<file path="src/rtl/multi_cycle_controller.sv">
// rtl/multi_cycle_controller.sv - multi-cycle RV32I control FSM with req/ready memory handshake
// Optional MC_CTRL_ILLEGAL_TRAP_EN: unknown opcodes trap into a sticky HALT state.
module multi_cycle_controller #(
  parameter int RESET_TO_IDLE = 1
) (
  input  logic       clk_i,
  input  logic       rst_i,
  input  logic [6:0] instr_op_i,
  input  logic       mem_ready_i,
  output logic       mem_req_o,
  output logic       IorD_o,
  output logic       MemRead_o,
  output logic       MemWrite_o,
  output logic       IRWrite_o,
  output logic       PCWrite_o,
  output logic       PCWriteCond_o,
  output logic [1:0] PCSource_o,
  output logic [1:0] ALUSrcA_o,
  output logic [1:0] ALUSrcB_o,
  output logic [1:0] ALUop_o,
  output logic       RegWrite_o,
  output logic [1:0] MemtoReg_o,
  output logic [3:0] state_o,
  output logic       illegal_o
);

  typedef enum logic [3:0] {
    S_IDLE   = 4'd0,  S_FETCH  = 4'd1,  S_DECODE = 4'd2,  S_EXEC   = 4'd3,
    S_ADDR   = 4'd4,  S_MEM_RD = 4'd5,  S_MEM_WR = 4'd6,  S_WB_ALU = 4'd7,
    S_WB_MEM = 4'd8,  S_BRANCH = 4'd9,  S_JAL    = 4'd10, S_JALR   = 4'd11,
    S_HALT   = 4'd12
  } state_e;

  localparam state_e RESET_STATE = (RESET_TO_IDLE != 0) ? S_IDLE : S_FETCH;

  state_e     state_q, state_d;
  logic [4:0] opc;
  logic       unused_op_bits;

  assign opc            = instr_op_i[6:2];
  assign unused_op_bits = ^instr_op_i[1:0];
  assign state_o        = state_q;

  always_ff @(posedge clk_i or negedge rst_i) begin
    if (!rst_i) state_q <= RESET_STATE;
    else        state_q <= state_d;
  end

  always_comb begin
    state_d       = state_q;
    mem_req_o     = 1'b0;
    IorD_o        = 1'b0;
    MemRead_o     = 1'b0;
    MemWrite_o    = 1'b0;
    IRWrite_o     = 1'b0;
    PCWrite_o     = 1'b0;
    PCWriteCond_o = 1'b0;
    PCSource_o    = 2'b00;
    ALUSrcA_o     = 2'b00;
    ALUSrcB_o     = 2'b00;
    ALUop_o       = 2'b00;
    RegWrite_o    = 1'b0;
    MemtoReg_o    = 2'b00;
    case (state_q)
      S_IDLE: state_d = S_FETCH;
      S_FETCH: begin
        mem_req_o = 1'b1;
        MemRead_o = 1'b1;
        ALUSrcB_o = 2'b01;
        if (mem_ready_i) begin
          IRWrite_o = 1'b1;
          PCWrite_o = 1'b1;
          state_d   = S_DECODE;
        end
      end
      S_DECODE: begin
        // ALUOut captures oldPC + imm here so BRANCH/JAL can use it as target
        ALUSrcA_o = 2'b10;
        ALUSrcB_o = 2'b10;
        case (opc)
          5'b00000, 5'b01000: state_d = S_ADDR;
          5'b01100, 5'b00100: state_d = S_EXEC;
          5'b11000:           state_d = S_BRANCH;
          5'b11011:           state_d = S_JAL;
          5'b11001:           state_d = S_JALR;
`ifdef MC_CTRL_ILLEGAL_TRAP_EN
          default:            state_d = S_HALT;
`else
          default:            state_d = S_FETCH;
`endif
        endcase
      end
      S_ADDR: begin
        ALUSrcA_o = 2'b01;
        ALUSrcB_o = 2'b10;
        state_d   = opc[3] ? S_MEM_WR : S_MEM_RD;
      end
      S_MEM_RD: begin
        mem_req_o = 1'b1;
        MemRead_o = 1'b1;
        IorD_o    = 1'b1;
        if (mem_ready_i) state_d = S_WB_MEM;
      end
      S_MEM_WR: begin
        mem_req_o  = 1'b1;
        MemWrite_o = 1'b1;
        IorD_o     = 1'b1;
        if (mem_ready_i) state_d = S_FETCH;
      end
      S_WB_MEM: begin
        RegWrite_o = 1'b1;
        MemtoReg_o = 2'b01;
        state_d    = S_FETCH;
      end
      S_EXEC: begin
        ALUSrcA_o = 2'b01;
        ALUSrcB_o = opc[3] ? 2'b00 : 2'b10;
        ALUop_o   = 2'b10;
        state_d   = S_WB_ALU;
      end
      S_WB_ALU: begin
        RegWrite_o = 1'b1;
        state_d    = S_FETCH;
      end
      S_BRANCH: begin
        ALUSrcA_o     = 2'b01;
        ALUop_o       = 2'b01;
        PCWriteCond_o = 1'b1;
        PCSource_o    = 2'b01;
        state_d       = S_FETCH;
      end
      S_JAL: begin
        RegWrite_o = 1'b1;
        MemtoReg_o = 2'b10;
        PCWrite_o  = 1'b1;
        PCSource_o = 2'b01;
        state_d    = S_FETCH;
      end
      S_JALR: begin
        RegWrite_o = 1'b1;
        MemtoReg_o = 2'b10;
        ALUSrcA_o  = 2'b01;
        ALUSrcB_o  = 2'b10;
        PCWrite_o  = 1'b1;
        PCSource_o = 2'b10;
        state_d    = S_FETCH;
      end
`ifdef MC_CTRL_ILLEGAL_TRAP_EN
      S_HALT:  state_d = S_HALT;
`endif
      default: state_d = S_FETCH;
    endcase
    // Reset must silence every request and write enable even if the reset state is FETCH
    if (!rst_i) begin
      mem_req_o     = 1'b0;
      MemRead_o     = 1'b0;
      MemWrite_o    = 1'b0;
      IorD_o        = 1'b0;
      IRWrite_o     = 1'b0;
      PCWrite_o     = 1'b0;
      PCWriteCond_o = 1'b0;
      PCSource_o    = 2'b00;
      ALUSrcA_o     = 2'b00;
      ALUSrcB_o     = 2'b00;
      ALUop_o       = 2'b00;
      RegWrite_o    = 1'b0;
      MemtoReg_o    = 2'b00;
    end
  end

`ifdef MC_CTRL_ILLEGAL_TRAP_EN
  logic illegal_q;
  always_ff @(posedge clk_i or negedge rst_i) begin
    if (!rst_i)                 illegal_q <= 1'b0;
    else if (state_d == S_HALT) illegal_q <= 1'b1;
  end
  assign illegal_o = illegal_q;
`else
  assign illegal_o = 1'b0;
`endif

endmodule

</file>
<file path="config.mk">
export PLATFORM = asap7
export DESIGN_NAME = multi_cycle_controller
export DESIGN_NICKNAME = d
export VERILOG_FILES = /design/src/rtl/multi_cycle_controller.sv
export SDC_FILE = /design/constraint.sdc
export NUM_CORES = 1
export LEC_CHECK = 0
export ABC_AREA = 1
export ABC_CLOCK_PERIOD_IN_PS = 429
export BUFFER_PORTS_ARGS = -buffer_cell BUFx2_ASAP7_75t_R
export CAP_MARGIN = 25
export CORE_ASPECT_RATIO = 0.8
export CORE_MARGIN = 1
export CORE_UTILIZATION = 45
export CORNER = BC
export DETAILED_ROUTE_END_ITERATION = 16
export PLACE_DENSITY = 0.76
export RECOVER_POWER = 50
export SLEW_MARGIN = 10
export SYNTH_ARGS = -nofsm -noshare
export SYNTH_HDL_FRONTEND = slang
export SYNTH_SLANG_ARGS = --single-unit
</file>
<file path="constraint.sdc">
# times in ps, capacitances in fF
create_clock -name clk_i -period 429 [get_ports clk_i]
set_clock_uncertainty 15 [all_clocks]
set_input_delay 85.8 -clock clk_i [delete_from_list [all_inputs] [get_ports clk_i]]
set_output_delay 85.8 -clock clk_i [all_outputs]
set_load 2 [all_outputs]
</file>
**Word level (Yosys, flattened, before mapping)**

Index checks and enable logic that the tools add are counted.

- Muxes and demuxes: 34
- Eq/ne operators: 20
- Reductions and logical operators: 12

Operator list:

| cell | count |
|---|---|
| case mux 4 bit (6 select lines) | 1 |
| case mux 4 bit (5 select lines) | 1 |
| == test 4 x 3 -> 1 bit (second input constant) | 4 |
| == test 4 bit (second input constant) | 4 |
| two-way mux 1 bit | 16 |
| case mux 2 bit (2 select lines) | 4 |
| == test 5 bit (second input constant) | 3 |
| two-way mux 2 bit | 7 |
| two-way mux 4 bit | 3 |
| OR reduction 2 bit | 6 |
| == test 5 x 4 -> 1 bit (second input constant) | 2 |
| == test 4 x 2 -> 1 bit (second input constant) | 2 |
| OR reduction 4 bit | 2 |
| != test 2 bit (second input constant) | 3 |
| case mux 2 bit (3 select lines) | 1 |
| OR reduction 3 bit | 2 |
| == test 5 x 3 -> 1 bit (second input constant) | 1 |
| logical NOT 5 bit | 1 |
| == test 4 x 1 -> 1 bit (second input constant) | 1 |
| AND reduction 3 bit | 1 |
| case mux 1 bit (2 select lines) | 1 |

- Logic and storage cells: 67
- Output and inout bits: 23
- Bits in registers: 4
- Bits of input ports: 10

**Longest topological paths before layout**

Gate-level depths: netlist of the first run.

- Depth after elaboration: 4
- Depth in mapped cells: 8
- Depth with buffers taken out: 7

**Worst setup path after synthesis of the first run**

OpenSTA, ideal clock, no wires.

- Kind: input -> output
- Start: input port rst_i
- End: output port ALUop_o[0]
- Path buffers: 2
- Cell stages on the path: 3
- Required time: 328.2 ps
- Data arrival time: 148.9 ps
- Setup slack: 179.3 ps
- Cells stage by stage: BUFx2 > AND3x1 > BUFx2

- Longest elaborated chain between the ends: 1

RTL lines:

| item | RTL line | RTL |
|---|---|---|
| start: declaration | 7 | `input logic rst_i,` |
| two-way mux 2 bit | 154 | `if (!rst_i) begin` |
| end: declaration | 20 | `output logic [1:0] ALUop_o,` |

Every way passes these cells.

**Final worst setup path of the first run**

- Start: register state_q[0], in the netlist state_o[0]
- End: output port IRWrite_o

- Longest elaborated chain between the ends: 3

RTL lines:

| item | RTL line | RTL |
|---|---|---|
| start: declaration | 36 | `state_e state_q, state_d;` |
| start signal: assignment | 46 | `else state_q <= state_d;` |
| == test 4 x 1 -> 1 bit | 64 | `case (state_q)` |
| two-way mux 1 bit | 64 |  |
| two-way mux 1 bit | 154 |  |
| end: declaration | 14 | `output logic IRWrite_o,` |

Every way passes these cells.

==> reports/summary.log, run 1 <==
[outcome] outcome completed
[floorplanning] Initial Util 46.6%
[routing] aggregate routed wire length 197 um
[sta] minimum clock period after layout 307 ps
[sta] final setup violation count 0
[routing] residual antenna-violating net count after detailed routing 0
[logic_synthesis] largest cells by area after synthesis DFFASRHQNx1 (16%), NOR2x1 (13%), NAND2x1 (7.2%), NAND2x2 (6.0%), NOR2x2 (6.0%)
[finish] number of flip-flops under the largest register name 4
[clocking] number of clock buffers inserted by TritonCTS 3
[worst_setup_path] number of cells traversed by the worst register-to-register path 6
[sta] final sum of negative setup slack 0 ps
[logic_synthesis] synthesis warning total 1
[worst_setup_path] sum of buffers and inverters on the critical path 2
[routing] vias per inst 5.62
[worst_setup_path] CP arrival 207 ps
[logic_synthesis] Netlist Area Pre-Place 9.68 um^2
[clocking] Sink Count 4
[sta] number of pins with negative max-slew slack in the final report 0
[logic_synthesis] synthesis-stage register bit count 4
[power_and_ir_drop] part of the total power dissipated in combinational logic 74.7%
[global_routing] global-route wire length before repair 327 um
[clocking] total of cells resized after clock tree synthesis 0
[routing] first-pass iteration count of the detailed router 1
[clocking] maximum buffer depth of the clock tree 2
[finish] most used cells in the layout excluding fill and tap cells BUFx2 (32), NOR2x1 (15), INVx1 (13), NAND2x1 (9), AND3x1 (6)
[floorplanning] total I/O pin count 33
[finish] Total Nets Final 133
[worst_setup_path] longest individual stage delay on the worst path 71 ps
[logic_synthesis] sequential element share of the synthesized area 15.7%
[flow_run] number of max-capacitance violations reported 0
[power_and_ir_drop] net switching power 0.126 mW
[logic_synthesis] number of instances in the synthesized netlist 91
[global_routing] residual overflow from global routing 0
[worst_setup_path] cell family with the largest share of critical-path delay simple AND/OR/NAND/NOR gates
[worst_setup_path] highest-delay cell along the critical path DFFASRHQNx1
[power_and_ir_drop] internal power of the cells 0.0998 mW
[finish] area delta synth->final 26.7%
[placement] I/O Buffers 29
[clocking] post-CTS setup repair buffer count 0
[placement] detailed placement HPWL 167 um
[placement] global placer's final weighted congestion 0.471
[power_and_ir_drop] Clock power frac 6.5%
[worst_setup_path] ordered cell list for the critical path INVx8 > NAND2x1 > NOR2x1 > AND3x2 > AND2x2 > BUFx2
[worst_setup_path] Req. time, crit path 328 ps
[power_and_ir_drop] Flop pwr share 18.8%
[finish] leading cell type in the layout, fill and taps excluded BUFx2
[floorplanning] Die ar. 44.2 um^2
[sta] max_slew headroom 75.9%
[clocking] Root Buffer BUFx2
[worst_setup_path] kind of end point of the critical path primary output
[logic_synthesis] library cell occupying the most area in the post-synthesis netlist DFFASRHQNx1
[min_path] Tightest Hold Check Type in -> async
[finish] diode count 0
[logic_synthesis] count of cell types in the netlist 25
[sta] portion of the clock cycle consumed by the worst path in the final layout 71.7%
[worst_setup_path] WS Path Type reg -> out
[floorplanning] die height 6.15 um
[sta] RSZ-0062 raised after global routing false
[power_and_ir_drop] LEAKAGE 7.18 nW
[logic_synthesis] fraction of post-synthesis cell area in the top cell type by area 15.7%
[finish] fraction of final layout cells sized beyond drive strength 1 43.0%
[floorplanning] die span in x 7.19 um
[global_routing] vias in the first global route 788
[clocking] clock transition at the register clock pins on the worst setup and hold paths after CTS 8 ps
[sta] count of final hold-check violations 0
[routing] count of vias placed by the detailed router 848
[worst_setup_path] Worst path depth 6
[power_and_ir_drop] Peak VDD IR 5.34 mV
[floorplanning] floorplan core area 20.8 um^2
[clocking] hold buffer count at cts 0
[sta] Fmax 3250 MHz
[clocking] source-to-sink clock delay at the later pin of the worst-skew pair 25 ps
[worst_setup_path] sort of element at the start of the critical path register
[power_and_ir_drop] Power Dens Cells 18,400 nW/um^2
[finish] final design utilization 59.0%
[routing] violation count after the first detailed-route iteration 0
[worst_setup_path] maximum net fanout on the critical path 6
[clocking] H-Tree Depth 1
[global_routing] global-route total usage across every layer 5.83%
[routing] drt wl/cell 1.30 um
[power_and_ir_drop] net switching share of the total power 55.8%
[sta] slew of the pin with the lowest slew margin 77.1 ps
[global_routing] maximum number of pins on one net before global-route repair 17
[logic_synthesis] Mapped Avg Cell Area 0.106 um^2
[clocking] TritonCTS clock tree built
[routing] Remaining DRCs 0
[floorplanning] placement row count 15
[path summary, 6_finish.rpt]
path,startpoint,to,slack [ps]
min reg2reg,state_o[2]$_DFFE_PN0P_,state_o[2]$_DFFE_PN0P_,53
max,state_o[0]$_DFFE_PN0P_,IRWrite_o,122
min in group clk_i,state_o[2]$_DFFE_PN0P_,state_o[2]$_DFFE_PN0P_,53
min,rst_i,state_o[3]$_DFFE_PN0P_,48
max reg2reg,state_o[0]$_DFFE_PN0P_,state_o[1]$_DFFE_PN0P_,214
max in group asynchronous,rst_i,state_o[2]$_DFFE_PN0P_,340
[cells in the mapped netlist, drive strengths merged]
cell	count
INV	17
OA211	1
OA21	3
AND3	7
AO21	4
TIELO	1
OAI21	5
NOR2	18
NAND2	12
TIEHI	1
OR4	3
OAI22	1
AOI21	4
BUF	5
DFFASRHQN	4
AND2	5
[stage by stage]
stage	total power [mW]	hold WS [ps]	instance area, um^2	setup slack [ps]	instances
3_5_place_dp	0.216	52.5	12.2	138	148
3_3_place_gp	0.215	51.0	12.2	139	148
4_1_cts	0.232	47.8	12.4	123	151
6_report	0.226	47.9	12.3	122	151
5_1_grt	0.235	47.9	12.3	115	151
2_1_floorplan	0.194	48.1	9.81	179	94
[layout make-up]
| class | count | area (um^2) |
|---|---|---|
| Clock buffer | 3 | 0.219 |
| Tie cell | 5 | 0.219 |
| Inverter | 17 | 1.01 |
| Tap cell | 30 | 0.875 |
| Timing Repair Buffer | 29 | 2.11 |
| Fill cell | 143 | 8.51 |
| Multi-Input combinational cell | 63 | 6.31 |
| Sequential cell | 4 | 1.52 |
[layer usage]
| layer | track usage [%] | vias up | routed length [um] |
|---|---|---|---|
| M4 | 2.03 | 12 | 22 |
| M5 | 3.07 | 0 | 10 |
| M2 | 12.8 | 452 | 76 |
| M7 | 0 | - | 0 |
| M1 | - | 337 | - |
| M3 | 10.8 | 47 | 87 |
| M6 | 0 | 0 | 0 |
[power by group through the flow]
stage / combinational (mW) / clock, mW / sequential, mW
floorplan: 0.163 / 0 / 0.0311
global placement: 0.171 / 0 / 0.0434
detailed placement: 0.173 / 0 / 0.0437
CTS: 0.173 / 0.0150 / 0.0434
global route: 0.177 / 0.0154 / 0.0432
finish: 0.168 / 0.0147 / 0.0424
[cells by family after synthesis]
family	synth area share, %
DFF	15.7
other	0.904
AOI/OAI and AO/OA	20.3
buffers and inverters	17.0
and+or+nand+nor	46.1
Power figures use the tool's default switching activity.
==> run 2: changes to the inputs <==
Settings changed: ABC_AREA 1 to 0, ABC_CLOCK_PERIOD_IN_PS 429 to 297, CORE_ASPECT_RATIO 0.8 to default, PLACE_DENSITY 0.76 to 0.78.
Clock period 429 ps to 297 ps, I/O delays scaled along.
==> run 2 against run 1 <==
Final cell count decreased by 7.3%; combinational power up 36%; non-clock buffer count up 3; sequential cell count unchanged; count of clock-buffer cells in the layout is the same; design area shrank 7.8%; sequential share of layout area grew 1.1 points; critical endpoint is now ALUSrcA_o[0]; largest power group unchanged.
==> reports/summary.log, run 2 <==
[outcome] outcome completed
[global_routing] maximum number of pins on one net before global-route repair 16
[global_routing] global-route wire length before repair 335 um
[sta] final sum of negative setup slack 0 ps
[clocking] maximum buffer depth of the clock tree 2
[routing] vias per inst 5.74
[finish] number of flip-flops under the largest register name 4
[sta] portion of the clock cycle consumed by the worst path in the final layout 89.3%
[global_routing] global-route total usage across every layer 6.45%
[logic_synthesis] synthesis-stage register bit count 4
[worst_setup_path] maximum net fanout on the critical path 12
[power_and_ir_drop] LEAKAGE 6.77 nW
[floorplanning] die span in x 6.34 um
[placement] pre-CTS setup slack 59.0 ps
[floorplanning] floorplan core area 17.3 um^2
[floorplanning] placement row count 15
[placement] I/O Buffers 29
[min_path] Tightest Hold Check Type in -> async
[logic_synthesis] proportion of register bits with asynchronous set or reset after synthesis 100%
[finish] area delta synth->final 33.4%
[finish] most used cells in the layout excluding fill and tap cells BUFx2 (33), AND3x1 (11), INVx1 (10), AND2x2 (10), OA21x2 (6)
[worst_setup_path] kind of end point of the critical path primary output
[routing] detailed-routed wire length on M3 90 um
[power_and_ir_drop] Power Dens Cells 26,600 nW/um^2
[worst_setup_path] WS Path Type reg -> out
[clocking] number of clock buffers inserted by TritonCTS 3
[floorplanning] die height 6.34 um
[worst_setup_path] number of cells traversed by the worst register-to-register path 5
[sta] number of pins with negative max-slew slack in the final report 0
[placement] cell count after placement 137
[floorplanning] Initial Util 49.0%
[routing] aggregate routed wire length 204 um
[routing] violation count after the first detailed-route iteration 15
[worst_setup_path] CP arrival 191 ps
[finish] diode count 0
[routing] Remaining DRCs 0
[routing] drt wl/cell 1.46 um
[clocking] total of cells resized after clock tree synthesis 0
[logic_synthesis] Mapped Avg Cell Area 0.107 um^2
[finish] Final Non-Filler Cells 140
[worst_setup_path] sort of element at the start of the critical path register
[clocking] H-Tree Depth 1
[sta] post-route worst setup slack 31.8 ps
[placement] global placer's final weighted congestion 0.470
[logic_synthesis] library cell occupying the most area in the post-synthesis netlist DFFASRHQNx1
[floorplanning] total I/O pin count 33
[floorplanning] Die ar. 40.2 um^2
[sta] minimum clock period after layout 265 ps
[routing] residual antenna-violating net count after detailed routing 0
[sta] slew of the pin with the lowest slew margin 71.0 ps
[logic_synthesis] synthesis warning total 1
[clocking] Sink Count 4
[clocking] clock transition at the register clock pins on the worst setup and hold paths after CTS 8 ps
[finish] fraction of final layout cells sized beyond drive strength 1 55.5%
[placement] detailed placement HPWL 168 um
[power_and_ir_drop] Pwr Total 0.300 mW
[sta] count of final hold-check violations 0
[flow_run] number of max-capacitance violations reported 0
[clocking] hold buffer count at cts 0
[clocking] source-to-sink clock delay at the later pin of the worst-skew pair 26 ps
[worst_setup_path] Reg-to-Reg End state_o[3]$_DFFE_PN0P_
[clocking] post-CTS setup repair buffer count 0
[logic_synthesis] largest cells by area after synthesis DFFASRHQNx1 (18%), AND3x1 (11%), AND2x2 (9.3%), OA21x2 (7.2%), AO21x1 (5.2%)
[logic_synthesis] count leader, synth AND3x1
[clocking] TritonCTS clock tree built
[sta] RSZ-0062 raised after global routing false
[global_routing] residual overflow from global routing 0
[finish] Total Nets Final 122
[finish] leading cell type in the layout, fill and taps excluded BUFx2
[logic_synthesis] cell types with the highest counts after synthesis AND3x1 (11), AND2x2 (9), INVx1 (7)
[routing] first-pass iteration count of the detailed router 2
[clocking] Root Buffer BUFx2
[logic_synthesis] number of instances in the synthesized netlist 79
[worst_setup_path] slack of the worst reg-to-reg path 107 ps
[logic_synthesis] fraction of post-synthesis cell area in the top cell type by area 17.9%
[worst_setup_path] Req. time, crit path 223 ps
[routing] count of vias placed by the detailed router 804
[routing] M2 wire length 81 um
[sta] final setup violation count 0
[logic_synthesis] count of cell types in the netlist 29
[logic_synthesis] most instantiated flip-flop cell in the synthesis netlist DFFASRHQNx1
[logic_synthesis] Netlist Area Pre-Place 8.47 um^2
[worst_setup_path] FF-to-FF Start state_o[1]$_DFFE_PN0P_
[routing] M4 routed WL 21 um
[power_and_ir_drop] Peak VDD IR 6.56 mV
[logic_synthesis] sequential element share of the synthesized area 17.9%
[sta] max_slew headroom 77.8%
[sta] Fmax 3770 MHz
[global_routing] vias in the first global route 770
-- run 2: cell count changes after synthesis, sizes merged, moves of 3 or more --
| cell | change |
|---|---|
| NOR2 | -16 |
| NAND2 | -11 |
| AND2 | +6 |
| INV | -6 |
| AND3 | +5 |
| OAI21 | -5 |
| AND4 | +4 |
| AOI21 | -4 |
| AO32 | +3 |
| OA21 | +3 |
-- run 2: power breakdown --
group | leakage, nW | switching, mW | internal [mW]
registers | 0.460 | 0.0164 | 0.0339
clock network | 0.130 | 0.00826 | 0.0133
logic | 6.18 | 0.112 | 0.116
-- run 2: metrics by stage --
stage | utilization [%] | area, um^2 | hold slack [ps]
CTS | 66.3 | 11.5 | 20.1
finish | 65.4 | 11.3 | 20.0
detailed placement | 65.1 | 11.2 | 49.1
global placement | 65.1 | 11.2 | 49.2
floorplan | - | 8.60 | 27.5
global route | 65.4 | 11.3 | 19.6
-- run 2: how the worst max path moves through the flow --
stage | from | to | slack (ps) | depth (start not counted)
2_1_floorplan | state_o[2]$_DFFE_PN0P_ | PCWrite_o | 89 | 4
3_3_place_gp | rst_i | PCWrite_o | 59 | 5
3_5_place_dp | rst_i | PCWrite_o | 59 | 5
4_1_cts | state_o[2]$_DFFE_PN0P_ | ALUSrcA_o[0] | 32 | 5
5_1_grt | state_o[2]$_DFFE_PN0P_ | ALUSrcA_o[0] | 26 | 5
6_report | state_o[2]$_DFFE_PN0P_ | ALUSrcA_o[0] | 32 | 5
-- run 2: worst max-delay path: stages, from the launching register on --
cell and delay (ps):
DFFASRHQNx1 68, INVx3 20, AND2x2 23, AO32x1 23, AND2x2 14, BUFx2 15
-- run 2: routing by layer --
layer	vias up	part of all wire, %	GRT usage, %
M1	337	-	-
M3	66	44	11.6
M4	14	10	1.75
M5	0	5.4	3.58
M2	387	40	14.8
M7	-	0	0
M6	0	0	0
-- run 2: cell families (layout without fill, tap and decap cells) --
family / Yosys count / count (layout) / synth area share (%)
simple gates: 32 / 32 / 35.8
compound gates: 22 / 22 / 29.4
buf+inv: 18 / 46 / 14.3
flops: 4 / 4 / 17.9
other cells: 2 / 5 / 1.03
fa+ha+maj: 1 / 1 / 1.55
-- run 2: area by class of cell --
type / count / area, um^2
tie: 5 / 0.219
multi-input combinational: 55 / 5.60
sequential: 4 / 1.52
tap: 30 / 0.875
timing repair buffer: 32 / 2.36
fill: 123 / 5.98
clock buffer: 3 / 0.219
inverter: 11 / 0.510
